<file path="config.mk">
export PLATFORM = ihp-sg13g2
export DESIGN_NAME = bcd_scan_display
export DESIGN_NICKNAME = d
export VERILOG_FILES = /design/src/rtl/bcd_scan_display.sv
export SDC_FILE = /design/constraint.sdc
export NUM_CORES = 1
export LEC_CHECK = 0
export BUFFER_PORTS_ARGS = -buffer_cell sg13g2_buf_2
export CORE_ASPECT_RATIO = 1.75
export CORE_MARGIN = 24
export CORE_UTILIZATION = 30
export DETAILED_ROUTE_END_ITERATION = 8
export PLACE_DENSITY = 0.53
export SLEW_MARGIN = 0
export SYNTH_ARGS = -nofsm -noshare
export SYNTH_HDL_FRONTEND = slang
export SYNTH_SLANG_ARGS = --single-unit
</file>
<file path="constraint.sdc">
create_clock -name CLK -period 1.9 [get_ports CLK]
set_input_delay 0.57 -clock CLK [delete_from_list [all_inputs] [get_ports CLK]]
set_output_delay 0.57 -clock CLK [all_outputs]
set_load 0.05 [all_outputs]
</file>
<file path="src/rtl/bcd_scan_display.sv">
// Round-robin scanner for a multiplexed common-anode 7-segment display fed by packed BCD; Value is
// latched once per frame (FRAME pulse), outputs are registered on the state edge, no backpressure.
// Leading-zero blanking is enabled with `define BCD_SCAN_LZ_BLANK_EN.
module bcd_scan_display #(
  parameter int DIGITS = 2,
  parameter int T_SCAN = 50000,
  parameter int T_GAP  = 500
) (
  input  logic                  CLK,
  input  logic                  RST,
  input  logic [4*DIGITS-1:0]   Value,
  output logic [6:0]            SEG,
  output logic [DIGITS-1:0]     DIG,
  output logic                  FRAME
);

  localparam int IDX_W = (DIGITS > 1) ? $clog2(DIGITS) : 1;
  localparam int T_MAX = (T_SCAN > T_GAP) ? T_SCAN : T_GAP;
  localparam int CNT_W = (T_MAX > 1) ? $clog2(T_MAX) : 1;

  localparam logic [CNT_W-1:0] SCAN_LAST = CNT_W'(T_SCAN - 1);
  localparam logic [CNT_W-1:0] GAP_LAST  = CNT_W'((T_GAP > 0) ? T_GAP - 1 : 0);
  localparam logic [IDX_W-1:0] IDX_LAST  = IDX_W'(DIGITS - 1);

  typedef enum logic {
    ST_GAP  = 1'b0,
    ST_SHOW = 1'b1
  } state_t;

  state_t              state_q, state_d;
  logic [IDX_W-1:0]    idx_q, idx_d;
  logic [CNT_W-1:0]    cnt_q, cnt_d;
  logic                start_q, start_d;
  logic [4*DIGITS-1:0] val_q, val_d;
  logic [6:0]          seg_q, seg_d;
  logic [DIGITS-1:0]   dig_q, dig_d;
  logic                frame_q, frame_d;
  logic                advance;
  logic                wrap;
  logic [3:0]          nib;
  logic                blank;

  function automatic logic [6:0] decode(input logic [3:0] n);
    case (n)
      4'd0:    decode = 7'h3F;
      4'd1:    decode = 7'h06;
      4'd2:    decode = 7'h5B;
      4'd3:    decode = 7'h4F;
      4'd4:    decode = 7'h66;
      4'd5:    decode = 7'h6D;
      4'd6:    decode = 7'h7D;
      4'd7:    decode = 7'h07;
      4'd8:    decode = 7'h7F;
      4'd9:    decode = 7'h6F;
      default: decode = 7'h40;
    endcase
  endfunction

  always_ff @(posedge CLK) begin
    if (RST) begin
      state_q <= ST_GAP;
      idx_q   <= IDX_LAST;
      cnt_q   <= '0;
      start_q <= 1'b1;
      val_q   <= '0;
      seg_q   <= 7'h7F;
      dig_q   <= '1;
      frame_q <= 1'b0;
    end else begin
      state_q <= state_d;
      idx_q   <= idx_d;
      cnt_q   <= cnt_d;
      start_q <= start_d;
      val_q   <= val_d;
      seg_q   <= seg_d;
      dig_q   <= dig_d;
      frame_q <= frame_d;
    end
  end

  // start_q forces the first post-reset cycle to end the gap whatever T_GAP is.
  always_comb begin
    state_d = state_q;
    idx_d   = idx_q;
    cnt_d   = cnt_q + CNT_W'(1);
    start_d = 1'b0;
    advance = 1'b0;
    case (state_q)
      ST_SHOW: begin
        if (cnt_q == SCAN_LAST) begin
          cnt_d = '0;
          if (T_GAP > 0) begin
            state_d = ST_GAP;
          end else begin
            advance = 1'b1;
          end
        end
      end
      default: begin
        if (start_q || (cnt_q == GAP_LAST)) begin
          cnt_d   = '0;
          state_d = ST_SHOW;
          advance = 1'b1;
        end
      end
    endcase
    wrap = advance && (idx_q == IDX_LAST);
    if (advance) begin
      idx_d = wrap ? '0 : idx_q + IDX_W'(1);
    end
    val_d = wrap ? Value : val_q;
  end

  // Outputs are computed from the next state so they change on the same edge as the state.
  always_comb begin
    nib = 4'd0;
    for (int k = 0; k < DIGITS; k++) begin
      if (idx_d == IDX_W'(k)) begin
        nib = val_d[4*k +: 4];
      end
    end
`ifdef BCD_SCAN_LZ_BLANK_EN
    begin : lz_blank
      logic lz_run;
      lz_run = 1'b1;
      blank  = 1'b0;
      for (int k = DIGITS - 1; k >= 1; k--) begin
        lz_run = lz_run && (val_d[4*k +: 4] == 4'd0);
        if (idx_d == IDX_W'(k)) begin
          blank = lz_run;
        end
      end
    end
`else
    blank = 1'b0;
`endif
    frame_d = wrap;
    if (state_d == ST_SHOW) begin
      dig_d = ~(DIGITS'(1) << idx_d);
      seg_d = blank ? 7'h7F : ~decode(nib);
    end else begin
      dig_d = '1;
      seg_d = 7'h7F;
    end
  end

  assign SEG   = seg_q;
  assign DIG   = dig_q;
  assign FRAME = frame_q;

endmodule

</file>
==> results, run 1 <==
- The wire-length estimate of the detail-placed layout is 4.48 mm.
- The worst path uses 91.9% of the clock period.
- Dividing total power by cell area gives a power density of 449 nW/um2.
- No sink is reached through more buffers than the 2 on the longest clock path.
- The worst path required time is 1.93 ns.
- Once layout is complete, the utilization of the core stands at 36.8%.
- The core region area is 11,600 um2.
- Registers take 1810 um2.
- Once routing completed, OpenROAD measured the worst setup slack at 0.153 ns.
- The final layout net count is 301.
- The clock net in this run drives a total of 37 sinks.
- The Metal3 wire length is 2.35 mm.
- The routed length on Metal4 is 86 um.
- Setup violations remaining at the end of the flow were counted as 0.
- For this run, the number of Yosys warnings is 1.
- The total number of placement rows is 37.
- The number of global-route vias before repair is 1,608.
- After synthesis, the netlist uses 30 different library cells.
- In this run, post-CTS hold repair placed 0 buffers.
- The arrival time at the worst endpoint is 1.78 ns.
- Cells with a size suffix above 1 make up 12.3% of the layout.
- TritonCTS created 9 clock buffers.
- The number of antenna diodes is 0.
- The layout overhead on the synthesized area is 17.9%.
- The number of antenna violations at the first check in global routing is 0.
- Once placement finished, the instance area stood at 4030 um2.
- Timing would allow up to 0.572 GHz.
- The vertical die dimension is 193 um.
- The total of fill cells in the finished design is 769.
- In this run the cell area of the synthesized design comes to 3630 um2.
- The largest area contributor in the netlist is dfrbpq_1.
- Clock-pin slew was measured on the worst setup and hold paths at 0.03 ns.
- The relative slew slack is 85.6%.
- The routed layout has 1,600 vias.
- During placement, the flow inserted port buffers numbering 19.
- The maximum vdd drop is 0.00274 V.
- STA classifies the critical path startpoint as a flip-flop.
- The number of maximum-capacitance violations is 0.
- Along the worst path, the maximum fanout reaches 8.
- The worst clock skew is 0.00283 ns.
- The hold violation count in the final report came to 0.
- The top-level port count is 20.
- The synthesized instance count is 218.
- Summed over all failing endpoints, the final setup total negative slack is 0 ns.
- For this design the static power due to leakage is 471 nW.
- The measured slew at the worst slew-check pin is 0.361 ns.
- The insertion delay to the later sink of the worst-skew pair is 0.17 ns.
- The clock tree from TritonCTS is done.
- The top cell types in the final layout, fill and taps aside, are dfrbpq_1 (37), tiehi (37), nand2_1 (30).
- The setup slack at placement is 0.109 ns.
- After the first detailed-routing iteration, the DRC count stood at 79.
- The ratio of routed vias to standard cells is 5.48.
- The flip-flop and latch count after synthesis is 37.
- The floorplan step defined a die boundary enclosing 25,400 um2.
- The wire length the detailed router placed on Metal2 is 3.39 mm.
- The number of search-and-repair iterations in the first detailed-routing pass is 4.
- The effective utilization at floorplan is 31.2%.
- Gates resized during post-CTS repair numbered 0.
- Dividing the detail-routed wire length by the instance count gives 19.9 um.
- After routing the design area is 4280 um2.
- In the final layout, the multi-input gates occupy 1610 um2.
- STA classifies the critical path endpoint as a flip-flop.
- Clock tree synthesis selected as its root buffer the cell buf_8.
- Global routing finished with a remaining overflow of 0.
- After clock tree synthesis, the setup repair step added 0 buffers.
- The DRC violations left is 0.
- In this run the remaining antenna-violating nets after routing total 0.
- The classification of the worst-slack hold path is reg -> reg.
- Setup repair after global routing left no endpoint under its margin.
- The portion of synthesized cell area occupied by the leading cell type is 50.0%.
- The final weighted congestion in routability-driven placement is 0.479.
- The die is 131 um wide.
- Ranked by total cell area, the synthesized netlist is headed by dfrbpq_1 (50%), nand2_1 (6.0%), nor2_1 (4.8%).
- The minimum clock period after layout is 1.75 ns.
- The aggregate routed wire length is 5.83 mm.
- Overall power consumption after layout is estimated at 0.00192 W.
- The flow inserted 0 tap cells.
- The critical path is of the reg -> reg type.
- Of the synthesized area, sequential elements account for 50.0%.
- The pin count of the biggest net entering global routing is 9.
- The run finished with clean final reports.
- For this run, the total global-route usage over all layers was measured as 3.42%.
- The number of H-tree levels is 3.
- The max-fanout violation count is 0.
- In this run the mean area of a mapped cell was 16.6 um2.
- The number of pins exceeding their max-slew limit in the final report is 0.
- The first global-routing pass estimated 9.40 mm of wire.
[routing by layer]
layer   track usage (%)  vias to the layer above  part of all wire, %
Metal1                -                      885                    -
Metal2             9.31                      701                   58
Metal3             4.94                       14                   40
Metal5                0                        -                    0
Metal4                0                        0                  1.5
[sequential cells by signal (all words and copies together), names as in the netlist]
register,cells
idx_q,1
start_q,1
FRAME,1
val_q,8
cnt_q,16
state_q,1
DIG,2
SEG,7
[Yosys cell counts (all sizes together)]
cell type	n
and4	2
and2	4
inv	10
nand4	10
buf	10
nand2	31
nand3	7
a22oi	2
nor4	2
nand2b	13
a21o	3
nand3b	5
a221oi	9
a21oi	11
mux2	2
xor2	10
tiehi	1
nor2b	1
xnor2	7
o21ai	7
dfrbpq	37
nor3	2
or4	1
nor2	24
or2	7
[critical path: stages, from the launching register on]
cell and delay [ns]:
dfrbpq_1 0.20, or4_1 0.24, nor4_2 0.30, a221oi_1 0.16, nand3b_1 0.21, buf_1 0.19
nand3_1 0.09, a21o_1 0.12, nand4_1 0.10
[final cells by class]
cell class,instances,area share [%]
flip-flops and latches,37,42.4
multi-input cells,160,37.8
repair buffers,36,6.96
tie cells,37,6.28
clock buffers,9,4.96
inverters,10,1.27
clock inverters,3,0.382
[power breakdown]
| group | switching (W) | total, W | internal (W) |
|---|---|---|---|
| Clock | 0.000215 | 0.000567 | 0.000352 |
| Sequential | 0.0000132 | 0.00110 | 0.00109 |
| Combinational | 0.000152 | 0.000248 | 0.0000958 |
[stage by stage]
| stage | hold slack [ns] | std cells |
|---|---|---|
| after floorplan | 0.279 | 254 |
| after global placement | 0.298 | 278 |
| after detailed placement | 0.302 | 278 |
| after CTS | 0.310 | 290 |
| after global routing | 0.324 | 292 |
| final | 0.305 | 292 |
[cell families (layout without fill, tap and decap cells)]
logic type,count (synthesis),count (layout),synth area share [%]
other,1,37,0.200
DFF,37,37,50.0
xor gates and xnor gates,17,17,6.80
and+or+nand+nor,109,109,26.9
muxes,2,2,1.10
buffers and inverters,20,58,5.30
AOI/OAI and AO/OA,32,32,9.75
[path summary, 6_finish.rpt]
path	startpoint	to	slack [ns]	cells past startpoint
max	cnt_q[10]	SEG[3]	0.15	8
min	cnt_q[0]	cnt_q[0]	0.31	1
max reg2reg	cnt_q[10]	SEG[3]	0.15	8
min reg2reg	cnt_q[0]	cnt_q[0]	0.31	1
(Power assumes the default switching activity.)
==> inputs of run 2 (changes only) <==
- PLACE_DENSITY: 0.53 -> 0.55
- clock period: 1.9 -> 1.5 ns (I/O delays scaled with it)
==> results, run 2 (synthesis gave the netlist of run 1 again) <==
- Run status: complete, but fails checks (was complete, no violations).
- The final reports fail on negative setup slack.
- The classification of the worst-slack hold path is reg -> reg (unchanged).
- The number of flip-flops under the largest register name is 16 (unchanged).
- The number of H-tree levels is 3 (unchanged).
- The insertion delay to the later sink of the worst-skew pair was 0.17 ns (about the same).
- The DRC violations left came to 0 (unchanged).
- The most flop-heavy register was cnt_q (unchanged).
- The area occupied by multi-input gates is 1630 um2 (was 1610 um2).
- The clock slew seen by the registers of the worst setup and hold paths is 0.03 ns (about the same).
- The Metal3 wire length is 2.30 mm (was 2.35 mm).
- The number of global-route vias before repair is 1,699 (was 1,608).
- The final layout net count is 336 (was 301).
- The violation count after the first detailed-routing iteration came to 78 (was 79).
- The number of maximum-capacitance violations was 0 (unchanged).
- The minimum clock period after layout is 1.54 ns (was 1.75 ns).
- The wire length the detailed router placed on Metal2 is 3.60 mm (was 3.39 mm).
- The cell area after layout is 4670 um2 (was 4280 um2).
- The top-level port count is 20 (unchanged).
- The relative slew slack came to 90.5% (was 85.6%).
- The largest fanout on the critical path is 5 (was 8).
- The worst clock skew is 0.00316 ns (was 0.00283 ns).
- The wire length of the first global-routing pass is 9.80 mm (was 9.40 mm).
- The arrival time at the worst endpoint was 1.59 ns (was 1.78 ns).
- The startpoint class of the critical path is a flip-flop (unchanged).
- The number of buffers on the longest clock path is 2 (unchanged).
- The timing-limited maximum frequency is 0.651 GHz (was 0.572 GHz).
- The final worst-path cycle share came to 102% (was 91.9%).
- The number of buffers added on ports came to 19 (unchanged).
- The pin count of the biggest net entering global routing was 9 (unchanged).
- The measured slew at the worst slew-check pin is 0.237 ns (was 0.361 ns).
- The number of antenna diodes is 0 (unchanged).
- The power per unit of standard cell area is 529 nW/um2 (was 449 nW/um2).
- The total of fill cells in the finished design is 749 (was 769).
- The number of pins exceeding their max-slew limit in the final report is 0 (unchanged).
- The core region area is 11,600 um2 (unchanged).
- The maximum vdd drop was 0.00557 V (was 0.00274 V).
- The most common cell after layout, fill and taps aside is tiehi.
- The kind of critical path is reg -> reg (unchanged).
- The post-route worst hold slack is 0.310 ns (was 0.305 ns).
- The aggregate routed wire length is 5.97 mm (was 5.83 mm).
- The overall die area is 25,400 um2 (unchanged).
- The total number of placement rows is 37 (unchanged).
- The overall overflow remaining after global route came to 0 (unchanged).
- The clock buffer count from CTS is 9 (unchanged).
- The final number of setup-violating endpoints came to 4 (was 0).
- The worst path required time came to 1.56 ns (was 1.93 ns).
- The clock tree from TritonCTS is done (unchanged).
- The clock root buffer is buf_8 (unchanged).
- The detailed-route wire length per cell is 18.2 um (was 19.9 um).
- The all-layer global routing usage is 3.54% (was 3.42%).
- The hold violation count in the final report is 0 (unchanged).
- The number of well-tap cells placed is 0 (unchanged).
- The routed length on Metal4 came to 60 um (was 86 um).
- The sequential standard cell area came to 1820 um2 (was 1810 um2).
- The number of search-and-repair iterations in the first detailed-routing pass came to 4 (unchanged).
- The setup slack of the critical path after layout is -0.0352 ns (was 0.153 ns).
- The post-detailed-route count of antenna-violating nets is 0 (unchanged).
- The vertical die dimension is 193 um (unchanged).
- The final weighted congestion in routability-driven placement is 0.480 (was 0.479).
- The effective utilization at floorplan is 31.2% (unchanged).
- The detailed placer's ending HPWL is 4.64 mm (was 4.48 mm).
- The static leakage is 454 nW (was 471 nW).
- The ratio of routed vias to standard cells was 5.29 (was 5.48).
- Unrepaired setup endpoints after global routing: yes (was no).
- Most frequent cells in the layout: tiehi (37), buf_1 (36), dfrbpq_1 (35) (was dfrbpq_1 (37), tiehi (37), nand2_1 (30)).
- The kind of end point of the critical path was a flip-flop (unchanged).
- The number of antenna violations at the first check in global routing was 0 (unchanged).
- The x dimension of the die was 131 um (unchanged).
- The via count was 1,731 (was 1,600).
- The share of post-route cells with drive strength above 1 is 17.7% (was 12.3%).
- The clock sink count is 37 (unchanged).
- The max-fanout violation count was 0 (unchanged).
- The layout overhead on the synthesized area was 28.7% (was 17.9%).
- The post-detailed-placement cell area is 4290 um2 (was 4030 um2).
## run 2: changes by cell type in the layout (fill, tap and decap cells not counted), moves of 2 or more
cell | before | now
buf_2 | 20 | 27
dfrbpq_1 | 37 | 35
buf_1 | 16 | 36
dfrbpq_2 | 0 | 2
and2_1 | 4 | 2
buf_4 | 0 | 3
and2_2 | 0 | 2
buf_8 | 9 | 14
## run 2: timing repair
item,4_1_cts,5_1_grt
setup buffers,4,8
gates resized for setup,0,16
hold buffers,0,0
endpoints found under the setup margin,7,35
pin swaps,5,17
## run 2: path summary, 6_finish.rpt
check / startpoint / to / slack [ns] / cells past startpoint
max: cnt_q[8] / SEG[5] / -0.04 / 10
min: val_q[4] / val_q[4] / 0.31 / 2
max reg2reg: cnt_q[8] / SEG[5] / -0.04 / 10
min reg2reg: val_q[4] / val_q[4] / 0.31 / 2
## run 2: where the power goes
group | switching (W) | internal (W)
sequential | 0.0000162 | 0.00138
clock | 0.000259 | 0.000445
combinational | 0.000204 | 0.000161
total | 0.000479 | 0.00199
## run 2: metal layers
metal   share of wire [%]  vias to the layer above  GRT usage (%)
Metal5                  0                        -              0
Metal4                1.0                        0              0
Metal3                 39                       21           4.86
Metal2                 60                      750           9.96
Metal1                  -                      960              -
## run 2: stage by stage
stage | util [%] | total power, W | setup TNS [ns] | setup slack, ns | instances
2_1_floorplan | - | 0.00167 | 0 | 0.0140 | 254
3_3_place_gp | 36.9 | 0.00175 | -0.0325 | -0.0195 | 304
3_5_place_dp | 36.9 | 0.00175 | -0.127 | -0.0445 | 304
4_1_cts | 39.3 | 0.00248 | -0.111 | -0.0400 | 320
5_1_grt | 40.2 | 0.00257 | -0.866 | -0.142 | 327
6_report | 40.2 | 0.00247 | -0.0800 | -0.0352 | 327
## run 2: critical path, cell delays in order (launching register included)
cell and delay, ns:
dfrbpq_2 0.18, nand4_1 0.18, nor4_2 0.20, buf_8 0.13
buf_8 0.07, nand4_1 0.10, nand3b_1 0.14, buf_4 0.14
buf_1 0.08, mux2_2 0.17, nand3_1 0.04
## run 2: final cells by class
| class | count | share of cell area [%] |
|---|---|---|
| tie cells | 37 | 5.75 |
| flip-flops and latches | 37 | 38.9 |
| repair buffers | 71 | 14.3 |
| multi-input cells | 160 | 35.0 |
| clock buffers | 9 | 4.55 |
| clock inverters | 3 | 0.350 |
| inverters | 10 | 1.17 |
==> inputs of run 3 (changes only) <==
- BUFFER_PORTS_ARGS: -buffer_cell sg13g2_buf_2 -> not set
- CAP_MARGIN: not set -> 5
- DONT_BUFFER_PORTS: not set -> 1
- PLACE_DENSITY: 0.55 -> 0.53
==> results, run 3 (synthesis gave the netlist of run 1 again) <==
- The arrival time at the worst endpoint is 1.49 ns (was 1.59 ns).
- The layout overhead on the synthesized area was 22.1% (was 28.7%).
- The number of global-route vias before repair is 1,600 (was 1,699).
- The detailed-route wire length per cell is 20.2 um (was 18.2 um).
- The measured slew at the worst slew-check pin was 0.244 ns (was 0.237 ns).
- The via count is 1,636 (was 1,731).
- The overall die area was 25,400 um2 (unchanged).
- The x dimension of the die is 131 um (unchanged).
- The most common cell after layout, fill and taps aside is tiehi (unchanged).
- The clock buffer count from CTS was 9 (unchanged).
- The setup slack at placement is 0.0136 ns (was -0.0445 ns).
- The final worst-path cycle share is 96.0% (was 102%).
- The most common cell type on the critical path is buf_8.
- The number of flip-flops under the largest register name came to 16 (unchanged).
- The max-fanout violation count came to 0 (unchanged).
- The ratio of routed vias to standard cells came to 5.40 (was 5.29).
- The number of buffers on the longest clock path came to 2 (unchanged).
- The number of buffers added on ports is 0 (was 19).
- The number of H-tree levels is 3 (unchanged).
- The count of hold-fix buffers inserted at cts is 0 (unchanged).
- The all-layer global routing usage is 3.55% (was 3.54%).
- The final number of setup-violating endpoints is 0 (was 4).
- The clock root buffer is buf_8 (unchanged).
- The maximum vdd drop is 0.00346 V (was 0.00557 V).
- The worst-case reg-to-reg path depth is 10 (unchanged).
- The worst path required time is 1.55 ns (was 1.56 ns).
- The overall overflow remaining after global route is 0 (unchanged).
- The clock sink count was 37 (unchanged).
- The vertical die dimension is 193 um (unchanged).
- Run status: complete, no violations (was complete, but fails checks).
- The classification of the worst-slack hold path was reg -> reg (unchanged).
- The aggregate routed wire length is 6.12 mm (was 5.97 mm).
- The post-detailed-route count of antenna-violating nets was 0 (unchanged).
- The clock tree from TritonCTS is done (unchanged).
- The total number of placement rows is 37 (unchanged).
- The clock slew seen by the registers of the worst setup and hold paths is 0.03 ns (about the same).
- The cell depth of the worst hold path is 2 (unchanged).
- The count of buffer and inverter cells on the critical path was 4 (unchanged).
- The timing-limited maximum frequency is 0.694 GHz (was 0.651 GHz).
- The number of maximum-capacitance violations is 0 (unchanged).
- The largest fanout on the critical path was 8 (was 5).
- The number of antenna violations at the first check in global routing is 0 (unchanged).
- The final layout net count is 312 (was 336).
- The power per unit of standard cell area is 551 nW/um2 (was 529 nW/um2).
- The insertion delay to the later sink of the worst-skew pair is 0.17 ns (about the same).
- The total number of cells along the worst setup path is 10 (unchanged).
- Most frequent cells in the layout: tiehi (37), dfrbpq_1 (35), buf_1 (32) (was tiehi (37), buf_1 (36), dfrbpq_1 (35)).
- The DRC violations left is 0 (unchanged).
- The number of antenna diodes is 0 (unchanged).
- The top-level port count is 20 (unchanged).
- The kind of cell adding the most delay to the critical path was simple AND/OR/NAND/NOR gates (unchanged).
- The share of post-route cells with drive strength above 1 is 11.9% (was 17.7%).
- The library cell contributing the largest single delay on the critical path was or4_1 (was nor4_2).
- The relative slew slack came to 90.3% (was 90.5%).
- The wire length of the first global-routing pass is 9.67 mm (was 9.80 mm).
- The core region area was 11,600 um2 (unchanged).
- The number of well-tap cells placed came to 0 (unchanged).
- The startpoint class of the critical path is a flip-flop (unchanged).
- Worst-path cell chain: or4_1 > nor4_2 > buf_8 > buf_2 > nand4_1 > nand3b_1 > buf_8 > buf_1 > mux2_2 > nand3_1 (was nand4_1 > nor4_2 > buf_8 > buf_8 > nand4_1 > nand3b_1 > buf_4 > buf_1 > mux2_2 > nand3_1).
- The number of search-and-repair iterations in the first detailed-routing pass is 4 (unchanged).
- The pin count of the biggest net entering global routing is 15 (was 9).
- The number of pins exceeding their max-slew limit in the final report is 0 (unchanged).
- The effective utilization at floorplan came to 31.2% (unchanged).
- Unrepaired setup endpoints after global routing: yes (unchanged).
- The most flop-heavy register is cnt_q (unchanged).
- The maximum cell stage delay along the critical path is 0.23 ns (was 0.20 ns).
- The minimum clock period after layout was 1.44 ns (was 1.54 ns).
- The kind of end point of the critical path is a flip-flop (unchanged).
- The setup slack of the critical path after layout was 0.0597 ns (was -0.0352 ns).
- The hold violation count in the final report is 0 (unchanged).
- The static leakage is 462 nW (was 454 nW).
- The final weighted congestion in routability-driven placement is 0.482 (was 0.480).
- The kind of critical path is reg -> reg (unchanged).
- The total negative setup slack was 0 ns (was -0.0800 ns).
- The detailed placer's ending HPWL is 4.70 mm (was 4.64 mm).
- The worst clock skew is 0.00268 ns (was 0.00316 ns).
- The violation count after the first detailed-routing iteration is 70 (was 78).
==> run 3: metal layers <==
metal	global-route usage (%)	vias up	routed length (um)
Metal1	-	907	-
Metal5	0	-	0
Metal4	0	0	136
Metal3	4.80	30	2390
Metal2	10.1	699	3600
==> run 3: worst paths after layout <==
| check | startpoint | to | slack, ns |
|---|---|---|---|
| setup / recovery | cnt_q[10] | SEG[5] | 0.06 |
| hold / removal | val_q[3] | val_q[3] | 0.31 |
| setup reg to reg | cnt_q[10] | SEG[5] | 0.06 |
| hold reg to reg | val_q[3] | val_q[3] | 0.31 |
==> run 3: tightest hold or removal path: cells and delay by family (launching register included) <==
family | cells | cell delay, ns
AOI/OAI and AO/OA | 1 | 0.06
DFF | 1 | 0.18
and+or+nand+nor | 1 | 0.04
==> run 3: power by group <==
| group | internal, W | switching (W) |
|---|---|---|
| Clock | 0.000445 | 0.000259 |
| Sequential | 0.00138 | 0.0000752 |
| Combinational | 0.000139 | 0.000137 |
| Total | 0.00197 | 0.000472 |
==> run 3: area by class of cell <==
cell class                      count  area (um2)
Fill cell                         767        7190
Sequential cell                    37        1820
Multi-Input combinational cell    160        1630
Timing Repair Buffer               47         432
Tie cell                           37         269
Clock buffer                        9         212
Inverter                           10        54.4
Clock inverter                      3        16.3
==> run 3: timing repair <==
action	4_1_cts	5_1_grt
setup endpoints to repair	0	15
gates resized for setup	0	13
setup buffers	0	9
==> run 3: stage by stage <==
step | instance area (um2) | std cells | hold WS, ns | power, W | utilization (%)
3_3_place_gp | 4100 | 282 | 0.293 | 0.00172 | 35.3
6_report | 4430 | 303 | 0.306 | 0.00244 | 38.1
5_1_grt | 4430 | 303 | 0.302 | 0.00254 | 38.1
2_1_floorplan | 3890 | 254 | 0.279 | 0.00167 | -
3_5_place_dp | 4100 | 282 | 0.298 | 0.00172 | 35.3
4_1_cts | 4330 | 294 | 0.305 | 0.00243 | 37.3
